==> src/rtl/bcd_pkg.sv <==
// Shared types and constants for the sequential binary-to-BCD converter.
package bcd_pkg;

   typedef logic [3:0] bcd_digit_t;

   localparam bcd_digit_t BCD_ADJ_THRESH = 4'd5;
   localparam bcd_digit_t BCD_ADJ_ADD    = 4'd3;

   typedef enum logic {
      IDLE,
      SHIFT
   } state_t;

endpackage

==> src/rtl/bcd_digit_adj.sv <==
// Double-dabble digit correction: a digit of 5 or more gets +3 before the next shift.
module bcd_digit_adj
   import bcd_pkg::*;
(
   input  bcd_digit_t din,
   output bcd_digit_t dout
);

   assign dout = (din >= BCD_ADJ_THRESH) ? bcd_digit_t'(din + BCD_ADJ_ADD) : din;

endmodule

==> src/rtl/bin_to_bcd_seq.sv <==
// Sequential shift-and-add-3 converter, one binary bit per clock, start/busy/done handshake.
module bin_to_bcd_seq
   import bcd_pkg::*;
#(
   parameter int BIN_W  = 8,
   parameter int DIGITS = 3
) (
   input  logic                  clk,
   input  logic                  rst_n,
   input  logic                  start,
   input  logic [BIN_W-1:0]      bin,
   output logic                  busy,
   output logic                  done,
   output logic [4*DIGITS-1:0]   bcd,
   output logic                  ovf
);

   localparam int CNT_W = $clog2(BIN_W + 1);
   localparam int BCD_W = 4 * DIGITS;
   localparam logic [CNT_W-1:0] CNT_LAST = CNT_W'(BIN_W - 1);

   state_t              state_q, state_d;
   logic [BIN_W-1:0]    bin_q, bin_d;
   logic [BCD_W-1:0]    scr_q, scr_d;
   logic [CNT_W-1:0]    cnt_q, cnt_d;
   logic                ovf_scr_q, ovf_scr_d;
   logic [BCD_W-1:0]    bcd_q, bcd_d;
   logic                ovf_q, ovf_d;
   logic                done_q, done_d;
   logic [BCD_W-1:0]    adj;

   genvar gi;
   generate
      for (gi = 0; gi < DIGITS; gi++) begin : g_adj
         bcd_digit_adj u_adj (
            .din  (scr_q[4*gi +: 4]),
            .dout (adj[4*gi +: 4])
         );
      end
   endgenerate

   always_comb begin
      state_d   = state_q;
      bin_d     = bin_q;
      scr_d     = scr_q;
      cnt_d     = cnt_q;
      ovf_scr_d = ovf_scr_q;
      bcd_d     = bcd_q;
      ovf_d     = ovf_q;
      done_d    = 1'b0;
      case (state_q)
         IDLE: begin
            if (start) begin
               bin_d     = bin;
               scr_d     = '0;
               cnt_d     = '0;
               ovf_scr_d = 1'b0;
               state_d   = SHIFT;
            end
         end
         SHIFT: begin
            // The bit leaving the top digit is a carry into 10^DIGITS, i.e. overflow.
            scr_d     = {adj[BCD_W-2:0], bin_q[BIN_W-1]};
            bin_d     = bin_q << 1;
            ovf_scr_d = ovf_scr_q | adj[BCD_W-1];
            cnt_d     = cnt_q + CNT_W'(1);
            if (cnt_q == CNT_LAST) begin
               bcd_d   = scr_d;
               ovf_d   = ovf_scr_d;
               done_d  = 1'b1;
               state_d = IDLE;
            end
         end
         default: state_d = IDLE;
      endcase
   end

   always_ff @(posedge clk or negedge rst_n) begin
      if (!rst_n) begin
         state_q   <= IDLE;
         bin_q     <= '0;
         scr_q     <= '0;
         cnt_q     <= '0;
         ovf_scr_q <= 1'b0;
         bcd_q     <= '0;
         ovf_q     <= 1'b0;
         done_q    <= 1'b0;
      end else begin
         state_q   <= state_d;
         bin_q     <= bin_d;
         scr_q     <= scr_d;
         cnt_q     <= cnt_d;
         ovf_scr_q <= ovf_scr_d;
         bcd_q     <= bcd_d;
         ovf_q     <= ovf_d;
         done_q    <= done_d;
      end
   end

   assign busy = (state_q == SHIFT);
   assign done = done_q;
   assign bcd  = bcd_q;
   assign ovf  = ovf_q;

endmodule

==> config.mk <==
export PLATFORM = ihp-sg13g2
export DESIGN_NAME = bin_to_bcd_seq
export DESIGN_NICKNAME = d
export VERILOG_FILES = /design/src/rtl/bcd_pkg.sv /design/src/rtl/bcd_digit_adj.sv /design/src/rtl/bin_to_bcd_seq.sv
export SDC_FILE = /design/constraint.sdc
export NUM_CORES = 1
export LEC_CHECK = 0
export ABC_CLOCK_PERIOD_IN_PS = 1600
export BUFFER_PORTS_ARGS = -buffer_cell sg13g2_buf_2
export CORE_ASPECT_RATIO = 1.25
export CORE_UTILIZATION = 30
export DETAILED_ROUTE_END_ITERATION = 10
export SLEW_MARGIN = 40
export SYNTH_ARGS = -nofsm -noshare
export SYNTH_HDL_FRONTEND = slang
export SYNTH_SLANG_ARGS = --single-unit
==> constraint.sdc <==
create_clock -name clk -period 1.6 [get_ports clk]
set_clock_uncertainty 0.15 [all_clocks]
set_input_delay 0.32 -clock clk [delete_from_list [all_inputs] [get_ports clk]]
set_output_delay 0.32 -clock clk [all_outputs]
set_load 0.02 [all_outputs]
**After elaboration in Yosys (flattened, before gate mapping)**

Index checks and enable logic that the tools add are counted.
Widths: inputs -> output; s select.

- $add $sub $neg: 4
- Multipliers: 0
- Divide/modulo/power cells: 0
- $lt $le $gt $ge: 3
- Eq/ne operators: 2
- Shifts and indexed selects: 0
- Muxes and demuxes: 16
- Bitwise gates (word level): 2
- Reductions and logical operators: 1

Operators by type and width:

| kind | count |
|---|---|
| $pmux 12 s2 | 1 |
| $mux 4 | 4 |
| $pmux 8 s2 | 1 |
| $add 4x2->4 const B | 3 |
| $ge 4x3->1 const B | 3 |
| $mux 12 | 1 |
| $mux 8 | 1 |
| $pmux 4 s2 | 1 |
| $mux 1 | 5 |
| $add 4x1->4 const B | 1 |
| $eq 4x3->1 const B | 1 |
| $pmux 1 s2 | 2 |
| $ne 2x2->1 const B | 1 |
| $reduce_and 2->1 | 1 |
| $not 1->1 | 1 |
| $or 1x1->1 | 1 |

- Bits in registers: 40
- Bits in latches: 0
- Memory bits (writable): 0
- Memory bits (read-only): 0
- Input port bits: 11
- Output and inout bits: 15
- Word-level logic and storage cells: 36
- Memories: 0

**Longest topological paths before layout**

Gate-level depths: netlist (run 1).

- Depth after elaboration: 4
- Depth in mapped cells: 5
- Depth with buffers taken out: 4

**Cells and area by module**

Synthesis (run 1) repeated with hierarchy kept, for this count alone.

- Cell total of the unflattened synthesis: 175
- Area, all modules: 3,365.1 um^2

Modules (own cells, without submodules):

| module | times used | cells each | area an instance (um^2) | sequential area each (um^2) |
|---|---|---|---|---|
| bin_to_bcd_seq | 1 | 136 | 2,935.2 | 1,959.6 |
| bcd_digit_adj | 3 | 13 | 143.3 | 0.0 |

**Least setup slack after synthesis (run 1)**

OpenSTA, ideal clock, no wires.

- Path type: register to register
- Start point: reg state_q, in the netlist busy
- End point: reg bcd_q[10], in the netlist bcd[10]
- Library setup time: 0.122 ns
- Arrival time: 0.985 ns
- Required time: 1.328 ns
- Setup slack: 0.343 ns
- Stages on the path, launching flop included: 5
- Buffers on the path: 1
- Clock period less this slack: 1.257 ns
- Cells stage by stage: dfrbpq_1 inv_1 nor3_2 buf_8 mux2_1

- Word-level cells in the longest chain between the ends: 1

Ends and longest elaborated chain:

| what | line | text |
|---|---|---|
| from (decl) | bin_to_bcd_seq.sv:22 | `state_t state_q, state_d;` |
| from (signal assigned) | bin_to_bcd_seq.sv:89 | `state_q <= state_d;` |
| $reduce_and 2->1 (no source line) | -- |  |
| to (signal assigned) | bin_to_bcd_seq.sv:85 | `bcd_q <= '0;` |
| to (signal assigned) | bin_to_bcd_seq.sv:94 | `bcd_q <= bcd_d;` |
| to (decl) | bin_to_bcd_seq.sv:27 | `logic [BCD_W-1:0] bcd_q, bcd_d;` |

Every way passes these cells.
A chain may end at the register's enable or synchronous reset.

**Final worst setup path (run 1)**

- Start point: reg state_q, in the netlist busy
- End point: reg bcd_q[11], in the netlist bcd[11]

The elaborated chain is that of the path after synthesis.

==> results of run 1 <==
-- cells by family (layout without fill, tap and decap cells) --
| family | after synthesis | in the layout | synth area share, % |
|---|---|---|---|
| flops | 40 | 40 | 57.1 |
| simple gates | 71 | 71 | 17.0 |
| compound gates | 36 | 36 | 10.0 |
| buf+inv | 16 | 59 | 3.44 |
| mux | 18 | 18 | 9.89 |
| xor+xnor | 6 | 6 | 2.54 |
-- Yosys cell counts --
| library cell | number | area, um^2 |
|---|---|---|
| sg13g2_a21o_1 | 3 | 38.1 |
| sg13g2_a21oi_1 | 10 | 90.7 |
| sg13g2_a22oi_1 | 3 | 32.5 |
| sg13g2_and2_1 | 7 | 63.5 |
| sg13g2_buf_1 | 7 | 50.8 |
| sg13g2_buf_8 | 1 | 23.6 |
| sg13g2_dfrbpq_1 | 40 | 1960 |
| sg13g2_inv_1 | 8 | 43.5 |
| sg13g2_mux2_1 | 11 | 200 |
| sg13g2_mux2_2 | 7 | 140 |
| sg13g2_nand2_1 | 29 | 210 |
| sg13g2_nand2b_1 | 2 | 18.1 |
| sg13g2_nand3_1 | 12 | 109 |
| sg13g2_nand3b_1 | 1 | 12.7 |
| sg13g2_nor2_1 | 11 | 79.8 |
| sg13g2_nor2b_1 | 6 | 54.4 |
| sg13g2_nor3_1 | 1 | 9.07 |
| sg13g2_nor3_2 | 1 | 16.3 |
| sg13g2_o21ai_1 | 20 | 181 |
| sg13g2_or2_1 | 1 | 9.07 |
| sg13g2_xnor2_1 | 5 | 72.6 |
| sg13g2_xor2_1 | 1 | 14.5 |
-- final timing paths --
check / cells past startpoint / to / slack [ns]
max in group asynchronous: 2 / bin_q[1] / 0.83
hold / removal: 3 / bin_q[0] / 0.11
hold reg to reg: 2 / bin_q[1] / 0.14
min in group asynchronous: 1 / bcd[0] / 0.18
setup / recovery: 4 / bcd[11] / 0.32
setup reg to reg: 4 / bcd[11] / 0.32
-- flip-flops by register name, indices dropped and copies added (netlist names) --
register   cells
scr_q         12
ovf            1
cnt_q          4
ovf_scr_q      1
bin_q          8
bcd           12
busy           1
done           1
-- critical path, delay by kind of cell (launching register included) --
kind | cells | cell delay [ns]
flops | 1 | 0.25
buf+inv | 2 | 0.38
mux | 1 | 0.22
simple gates | 1 | 0.15
-- through the flow --
stage                     hold WS [ns]  instances
final                            0.115        230
after global routing            0.0954        230
after CTS                        0.107        230
after detailed placement         0.128        221
after global placement           0.122        221
after floorplan                  0.113        187
-- final cells by class --
class	instances	area, um^2
repair buffers	42	350
inverters	8	43.5
multi-input cells	131	1350
flip-flops and latches	40	1960
clock buffers	9	131
fillers	737	7300
-- per-layer routing --
| layer | GRT usage (%) | up-vias | share of wire (%) | wire length [um] |
|---|---|---|---|---|
| Metal5 | 0 | - | 0 | 0 |
| Metal4 | 0 | 0 | 1.8 | 99 |
| Metal3 | 6.55 | 24 | 43 | 2410 |
| Metal2 | 10.9 | 597 | 55 | 3040 |
| Metal1 | - | 754 | - | - |
-- power breakdown --
part | internal (mW) | switching [mW]
sequential | 1.94 | 0.220
clock | 0.206 | 0.210
combinational | 0.526 | 0.531
total | 2.67 | 0.961
==> reports/qor.yml, run 1 <==
global_route:
  number_of_global_route_vias_before_repair: 1522
  wire_length_of_the_first_global_routing_pass_um: 9240
  gr-usage-all-layers_pct: 4.22
  overflow: 0
  antenna_found_initial: 0
  largest_net_degree_at_the_start_of_global_routing: 9
synth:
  yosysWarningCount: 1
  postSynthRegisterBits: 40
  ys_types: 22
  syn_inst: 187
  netlist_area_um2: 3430
  net_count_of_the_mapped_netlist: 198
  sequential_cell_area_fraction_in_the_yosys_report_pct: 57.1
  avgSynthCellArea_um2: 18.3
setup_path:
  crit_chain: "inv_1, nor3_2, buf_1, mux2_2"
  worstPathMaxFanout: 8
  setup.worst_path.end_class: "flip-flop"
  highest_delay_cell_along_the_critical_path: "sg13g2_dfrbpq_1"
  crit_path_max_incr_delay_ns: 0.25
  timing.critical_path.required_ns: 1.56
  cp-startpoint: "busy"
  timing.critical_path.from_type: "flip-flop"
  critical_path_arrival_ns: 1.24
  worst-setup-path-type: "flip-flop to flip-flop"
  regToRegStartpoint: "busy"
power:
  highest_ir_drop_seen_on_vdd_v: 0.00747
  p_per_area_nw_per_um2: 946
  total_power_mw: 3.63
  p_leak_nw: 470
sta:
  fin_setup_tns_ns: 0
  fanout_violations: 0
  fin_crit_ns: 1.28
  slew_headroom_pct: 90.9
  tightest_pin_transition_ns: 0.229
  final.period_utilization_pct: 79.9
  final.setup.worst_slack_ns: 0.322
  timing.final.max_slew_violations: 0
  report.final.hold_viol_count: 0
  rsz0062_at_grt: "no"
  maxClockFrequency_ghz: 0.782
  setup_viol: 0
cts:
  htree_num_levels: 3
  tritoncts: "built"
  cts.reportedPaths.clkPinSlew_ns: 0.04
  cts_setup_buffers: 0
  clock_sinks: 40
  clock_tree.buffer_depth: 2
  cts-root-buf: "sg13g2_buf_4"
  cts_resized: 0
  num_cts_buffers: 9
  clk-insertion-delay-late_ns: 0.23
  hold_buffers: 0
routing:
  vias_per_cell: 5.98
  avgRoutedWirePerCell_um: 24.1
  firstDrtPassIters: 4
  ant_nets: 0
  drc_errors: 0
  routed_wirelength_um: 5550
  vias_after_detailed_routing: 1375
  drc_marker_count_from_the_first_detailed_route_iteration: 67
layout:
  layout-drive-gt1-share_pct: 18.3
  layout.cells.most_common: "sg13g2_dfrbpq_1"
  synthToLayoutAreaGrowth_pct: 11.9
  final_net_count: 243
  finalInstanceArea_um2: 3840
  finish.utilization_pct: 34.4
  layout.cells.most_common_list: "sg13g2_dfrbpq_1 (40), sg13g2_nand2_1 (29), sg13g2_buf_2 (25), sg13g2_o21ai_1 (20), sg13g2_buf_1 (17)"
  num_antenna_cells: 0
placed_design:
  dpl.hpwl_um: 4290
  port_buffers: 25
  placed_cell_area_um2: 3710
  gpl.final_weighted_congestion: 0.483
  place_worst_setup_slack_ns: 0.333
floorplanning:
  rows: 31
  fp.dieArea_um2: 20200
  core_area_um2: 11100
  tap_cells: 0
  design.portCount: 26
  initial_utilization_pct: 30.8
  die_wd_um: 131
  die_h_um: 155
min_path:
  hp-start: "bin[0]"
  hold_class: "input port to flip-flop"
job:
  max-cap-violations: 0
run_status:
  outcome: "finished clean"
(Power assumes the default switching activity.)
==> run 2: changes to the inputs <==
--- a/config.mk
+++ b/config.mk
@@ -5,7 +5,7 @@
 export SDC_FILE = /design/constraint.sdc
 export NUM_CORES = 1
 export LEC_CHECK = 0
-export ABC_CLOCK_PERIOD_IN_PS = 1600
+export ABC_CLOCK_PERIOD_IN_PS = 1200
 export BUFFER_PORTS_ARGS = -buffer_cell sg13g2_buf_2
 export CORE_ASPECT_RATIO = 1.25
 export CORE_UTILIZATION = 30
==> constraint.sdc (replaced) <==
create_clock -name clk -period 1.2 [get_ports clk]
set_clock_uncertainty 0.15 [all_clocks]
set_input_delay 0.24 -clock clk [delete_from_list [all_inputs] [get_ports clk]]
set_output_delay 0.24 -clock clk [all_outputs]
set_load 0.02 [all_outputs]
==> reports/qor.yml, run 2 (synthesized netlist as in run 1, its figures left out) <==
sta:
  report.final.hold_viol_count: 0  # unchanged
  fin_setup_tns_ns: 0  # unchanged
  fin_crit_ns: 1.15  # -0.123 ns
  tightest_pin_transition_ns: 0.226  # -0.00285 ns
  slew_headroom_pct: 91.0  # +0.11 points
  setup_viol: 0  # unchanged
  final.period_utilization_pct: 96.2  # +16 points
  maxClockFrequency_ghz: 0.866  # +11%
  timing.final.max_slew_violations: 0  # unchanged
  fanout_violations: 0  # unchanged
setup_path:
  worstPathMaxFanout: 5  # -3
  worst-setup-path-type: "flip-flop to flip-flop"
  critical_path_arrival_ns: 1.12  # -0.12 ns
  timing.critical_path.required_ns: 1.16  # -0.40 ns
  timing.critical_path.from_type: "flip-flop"
  crit_chain: "nand3_1, nor3_2, buf_2, mux2_2"
  crit_path_max_incr_delay_ns: 0.21  # -0.04 ns
  highest_delay_cell_along_the_critical_path: "sg13g2_dfrbpq_2"
  setup.worst_path.end_class: "flip-flop"
layout:
  finalInstanceArea_um2: 3980  # +3.7%
  layout.cells.most_common_list: "sg13g2_dfrbpq_1 (38), sg13g2_buf_2 (32), sg13g2_nand2_1 (29), sg13g2_buf_1 (22), sg13g2_o21ai_1 (20)"
  num_antenna_cells: 0  # unchanged
  final_net_count: 250  # +2.9%
  synthToLayoutAreaGrowth_pct: 16.0
  layout-drive-gt1-share_pct: 22.1  # +3.9 points
  layout.cells.most_common: "sg13g2_dfrbpq_1"
placed_design:
  port_buffers: 25  # unchanged
  placed_cell_area_um2: 3780  # +2.0%
  gpl.final_weighted_congestion: 0.476  # -1.4%
  dpl.hpwl_um: 4190  # -2.3%
floorplanning:
  rows: 31  # unchanged
  die_h_um: 155  # unchanged
  fp.dieArea_um2: 20200  # unchanged
  initial_utilization_pct: 30.8  # unchanged
  core_area_um2: 11100  # unchanged
  design.portCount: 26  # unchanged
  tap_cells: 0  # unchanged
  die_wd_um: 131  # unchanged
power:
  sequentialPowerShare_pct: 57.7  # -1.7 points
  switching_share_pct: 26.5  # +0.059 points
  power.share.combinational_pct: 29.1  # about the same
  p_per_area_nw_per_um2: 1250  # +32%
  clock_power_share_pct: 13.3  # +1.8 points
  total_power_mw: 4.98  # +37%
  highest_ir_drop_seen_on_vdd_v: 0.00947  # +27%
  net-switching-power_mw: 1.32  # +38%
  intPower_mw: 3.66  # +37%
  p_leak_nw: 463  # -1.4%
cts:
  hold_buffers: 0  # unchanged
  cts.reportedPaths.clkPinSlew_ns: 0.04  # about the same
  htree_num_levels: 3  # unchanged
  clock_sinks: 40  # unchanged
  cts-root-buf: "sg13g2_buf_4"
  clock_tree.buffer_depth: 2  # unchanged
  num_cts_buffers: 9  # unchanged
  tritoncts: "built"
  clk-insertion-delay-late_ns: 0.23  # about the same
routing:
  vias_after_detailed_routing: 1391  # +1.2%
  ant_nets: 0  # unchanged
  avgRoutedWirePerCell_um: 23.2  # -3.9%
  drc_marker_count_from_the_first_detailed_route_iteration: 50  # -25%
  firstDrtPassIters: 4  # unchanged
  drc_errors: 0  # unchanged
  vias_per_cell: 5.70  # -4.6%
  routed_wirelength_um: 5660  # +2.0%
global_route:
  number_of_global_route_vias_before_repair: 1473  # -3.2%
  overflow: 0  # unchanged
  largest_net_degree_at_the_start_of_global_routing: 9  # unchanged
  antenna_found_initial: 0  # unchanged
  wire_length_of_the_first_global_routing_pass_um: 9140  # -1.1%
  gr-usage-all-layers_pct: 4.17  # -0.045 points
run_status:
  outcome: "finished clean"
job:
  max-cap-violations: 0  # unchanged
min_path:
  hold_class: "input port to flip-flop"
run 2: power groups by stage:
stage	clock [mW]	sequential, mW	combinational (mW)
2_1_floorplan	0	2.94	0.944
3_3_place_gp	0	2.89	1.43
3_5_place_dp	0	2.90	1.45
4_1_cts	0.679	2.88	1.46
5_1_grt	0.736	2.94	1.62
6_report	0.660	2.87	1.45
run 2: path summary, 6_finish.rpt:
| kind | from | endpoint | slack (ns) | cells past startpoint |
|---|---|---|---|---|
| max | cnt_q[0] | bcd[5] | 0.05 | 4 |
| min reg2reg | bin_q[5] | bin_q[6] | 0.13 | 2 |
| min | bin[0] | bin_q[0] | 0.03 | 3 |
| max in group asynchronous | rst_n | scr_q[9] | 0.51 | 2 |
| min in group asynchronous | rst_n | cnt_q[2] | 0.10 | 1 |
| max reg2reg | cnt_q[0] | bcd[5] | 0.05 | 4 |
run 2: area by class of cell:
| class | instances | area, um^2 |
|---|---|---|
| Timing Repair Buffer | 49 | 437 |
| Fill cell | 731 | 7160 |
| Clock buffer | 16 | 181 |
| Multi-Input combinational cell | 131 | 1350 |
| Inverter | 8 | 45.4 |
| Sequential cell | 40 | 1960 |
run 2: routing by layer:
metal	global-route usage, %	up-vias	routed length, um
Metal2	11.3	611	3140
Metal1	-	770	-
Metal3	6.03	10	2460
Metal4	0.0946	0	59
Metal5	0	-	0
run 2: what timing repair did:
| action | CTS | global route |
|---|---|---|
| pin swaps | 1 | 2 |
| gates resized for setup | 0 | 4 |
| endpoints found under the setup margin | 7 | 11 |
| setup buffers | 1 | 0 |
run 2: per-stage QoR:
step                setup slack, ns  util (%)  hold WS [ns]  instances
floorplan                   0.00533         -         0.113        187
global placement             0.0247      33.9         0.128        227
detailed placement         -0.00540      33.9         0.131        227
CTS                          0.0257      35.6        0.0223        244
global route              -0.000199      35.7        0.0103        244
finish                       0.0450      35.7        0.0307        244
run 2: worst max-delay path, delay by kind of cell (launching register included):
kind	cells	cell delay, ns
buffers and inverters	1	0.16
muxes	1	0.18
DFF	1	0.21
and+or+nand+nor	2	0.34
==> run 3: changes to the inputs <==
--- a/config.mk
+++ b/config.mk
@@ -5,7 +5,8 @@
 export SDC_FILE = /design/constraint.sdc
 export NUM_CORES = 1
 export LEC_CHECK = 0
-export ABC_CLOCK_PERIOD_IN_PS = 1200
+export ABC_AREA = 1
+export ABC_CLOCK_PERIOD_IN_PS = 1380
 export BUFFER_PORTS_ARGS = -buffer_cell sg13g2_buf_2
 export CORE_ASPECT_RATIO = 1.25
 export CORE_UTILIZATION = 30
==> constraint.sdc (replaced) <==
create_clock -name clk -period 1.38 [get_ports clk]
set_clock_uncertainty 0.15 [all_clocks]
set_input_delay 0.276 -clock clk [delete_from_list [all_inputs] [get_ports clk]]
set_output_delay 0.276 -clock clk [all_outputs]
set_load 0.02 [all_outputs]
==> reports/qor.yml, run 3 <==
sta:
  fin_hold_ws_ns: 0.0782  # +0.0475 ns
  fin_setup_tns_ns: 0  # unchanged
  report.final.hold_viol_count: 0  # unchanged
  timing.final.max_slew_violations: 0  # unchanged
  slew_headroom_pct: 92.0  # +1.0 points
  maxClockFrequency_ghz: 0.813
  tightest_pin_transition_ns: 0.200  # -0.0257 ns
  fin_crit_ns: 1.23
  fanout_violations: 0  # unchanged
  rsz0062_at_grt: "no"
  final.setup.worst_slack_ns: 0.150  # +0.105 ns
  setup_viol: 0  # unchanged
  final.period_utilization_pct: 89.2
routing:
  drc_marker_count_from_the_first_detailed_route_iteration: 58  # +16%
  avgRoutedWirePerCell_um: 22.4  # -3.6%
  vias_after_detailed_routing: 1318  # -5.2%
  drt-metal2-wl_um: 2890  # -8.1%
  ant_nets: 0  # unchanged
  vias_per_cell: 5.56  # -2.4%
  metal4_wirelength_um: 67  # +14%
  wl_metal3_um: 2340  # -4.8%
  drc_errors: 0  # unchanged
  routed_wirelength_um: 5300  # -6.3%
  firstDrtPassIters: 4  # unchanged
cts:
  cts-root-buf: "sg13g2_buf_4"
  tritoncts: "built"
  clk-insertion-delay-late_ns: 0.22  # about the same
  clock_tree.buffer_depth: 2  # unchanged
  hold_buffers: 0  # unchanged
  cts_resized: 0  # unchanged
  cts_setup_buffers: 0  # -1
  clock_sinks: 40  # unchanged
  htree_num_levels: 3  # unchanged
  num_cts_buffers: 9  # unchanged
  cts.reportedPaths.clkPinSlew_ns: 0.04  # about the same
run_status:
  outcome: "finished clean"
floorplanning:
  fp.dieArea_um2: 19500  # -3.6%
  design.portCount: 26  # unchanged
  rows: 30  # -3.2%
  tap_cells: 0  # unchanged
  core_area_um2: 10500  # -5.7%
  initial_utilization_pct: 31.1  # +0.28 points
  die_h_um: 152  # -1.9%
  die_wd_um: 128  # -1.8%
layout:
  final_net_count: 250  # unchanged
  layout.cells.most_common: "sg13g2_nand2_1"
  num_antenna_cells: 0  # unchanged
  layout.cells.most_common_list: "sg13g2_nand2_1 (53), sg13g2_dfrbpq_1 (40), sg13g2_buf_2 (30), sg13g2_inv_1 (28), sg13g2_o21ai_1 (22)"
  post_layout_cell_count: 237  # -2.9%
  layout-drive-gt1-share_pct: 18.6  # -3.6 points
  synthToLayoutAreaGrowth_pct: 12.5
job:
  max-cap-violations: 0  # unchanged
setup_path:
  crit_path_max_incr_delay_ns: 0.25  # +0.04 ns
  worstPathMaxFanout: 7  # +2
  reg2reg_slack_ns: 0.27  # +0.22 ns
  critical_path_arrival_ns: 0.80  # -0.32 ns
  crit_family: "buffers and inverters"
  worstReg2RegEnd: "bcd[5]"
  regToRegStartpoint: "cnt_q[0]"
  highest_delay_cell_along_the_critical_path: "sg13g2_dfrbpq_1"
  setup.worst_path.end_class: "primary output"
  worst-setup-path-type: "flip-flop to primary output"
  timing.critical_path.required_ns: 0.95  # -0.21 ns
  worstRegToRegCells: 7  # +3
  timing.critical_path.from_type: "flip-flop"
  crit_chain: "buf_1, buf_2"
  crit_buf_inv: 2  # +1
power:
  p_per_area_nw_per_um2: 1150  # -8.5%
  p_leak_nw: 442  # -4.5%
  total_power_mw: 4.21  # -16%
  highest_ir_drop_seen_on_vdd_v: 0.00593  # -37%
global_route:
  gr-usage-all-layers_pct: 4.09  # -0.078 points
  antenna_found_initial: 0  # unchanged
  number_of_global_route_vias_before_repair: 1388  # -5.8%
  largest_net_degree_at_the_start_of_global_routing: 9  # unchanged
  overflow: 0  # unchanged
  wire_length_of_the_first_global_routing_pass_um: 8670  # -5.2%
synth:
  netlist_top_cells_area: "sg13g2_dfrbpq_1 (60%), sg13g2_nand2_1 (12%), sg13g2_o21ai_1 (6.1%)"
  syn_inst: 194  # +3.7%
  synth_flop_cell: "sg13g2_dfrbpq_1"
  sequential_cell_area_fraction_in_the_yosys_report_pct: 60.0  # +2.9 points
  synth_top_cell_by_area: "sg13g2_dfrbpq_1"
  yosysWarningCount: 1  # unchanged
  avgSynthCellArea_um2: 16.8  # -8.2%
  post-synth-top-area-fraction_pct: 60.0  # +2.9 points
  synth_common_cells: "sg13g2_nand2_1 (53), sg13g2_dfrbpq_1 (40), sg13g2_inv_1 (28), sg13g2_o21ai_1 (22), sg13g2_a21oi_1 (10)"
  postSynthRegisterBits: 40  # unchanged
  netlist_area_um2: 3260  # -4.8%
  ys_types: 18  # -18%
  synth_most_common_cell: "sg13g2_nand2_1"
  net_count_of_the_mapped_netlist: 205  # +3.5%
min_path:
  hp-start: "bin[4]"
  hold_end: "bin_q[4]"
  hold_class: "input port to flip-flop"
  min_path_cells: 3  # unchanged
placed_design:
  gpl.final_weighted_congestion: 0.467  # -1.9%
  placed_cells: 228  # +0.44%
  port_buffers: 25  # unchanged
  place_worst_setup_slack_ns: 0.246  # +0.251 ns
  dpl.hpwl_um: 4130  # -1.5%
[run 3: through the flow]
step / utilization [%] / instance area, um^2
floorplan: - / 3260
global placement: 33.7 / 3540
detailed placement: 33.7 / 3540
finish: 35.0 / 3670
global route: 35.0 / 3670
CTS: 35.0 / 3670
[run 3: final cells by class]
class                           instances  area, um^2
Clock buffer                            9         131
Fill cell                             688        6830
Sequential cell                        40        1960
Timing Repair Buffer                   41         368
Inverter                               30         167
Multi-Input combinational cell        117        1050
[run 3: worst max-delay path by stage]
| stage | slack, ns | from | cells past startpoint | endpoint |
|---|---|---|---|---|
| 4_1_cts | 0.13 | busy | 2 | busy |
| 3_3_place_gp | 0.27 | start | 5 | bin_q[4] |
| 5_1_grt | 0.06 | busy | 2 | busy |
| 6_report | 0.15 | busy | 2 | busy |
| 2_1_floorplan | 0.31 | busy | 4 | bcd[3] |
| 3_5_place_dp | 0.25 | start | 5 | scr_q[9] |
[run 3: cell families (layout without fill, tap and decap cells)]
kind of cell	after synthesis	in the layout	share of synthesized area [%]
AO/OA/AOI/OAI	41	41	11.9
buffers and inverters	37	80	7.89
multiplexers	5	5	2.84
AND/OR/NAND/NOR	66	66	15.1
XOR/XNOR	5	5	2.22
flip-flops	40	40	60.0
[run 3: worst reg2reg max path, delay by kind of cell (launching register included)]
kind,cells,stage delay [ns]
compound gates,1,0.04
buf+inv,3,0.31
simple gates,3,0.28
flops,1,0.22
[run 3: where the power goes]
part / internal, mW / switching [mW]
sequential: 2.29 / 0.181
combinational: 0.503 / 0.753
clock: 0.239 / 0.244
[run 3: routing by layer]
layer   vias up  part of all wire (%)  track usage [%]
Metal4        2                   1.3                0
Metal5        -                 0.076                0
Metal1      735                     -                -
Metal2      565                    54             10.3
Metal3       16                    44             6.40
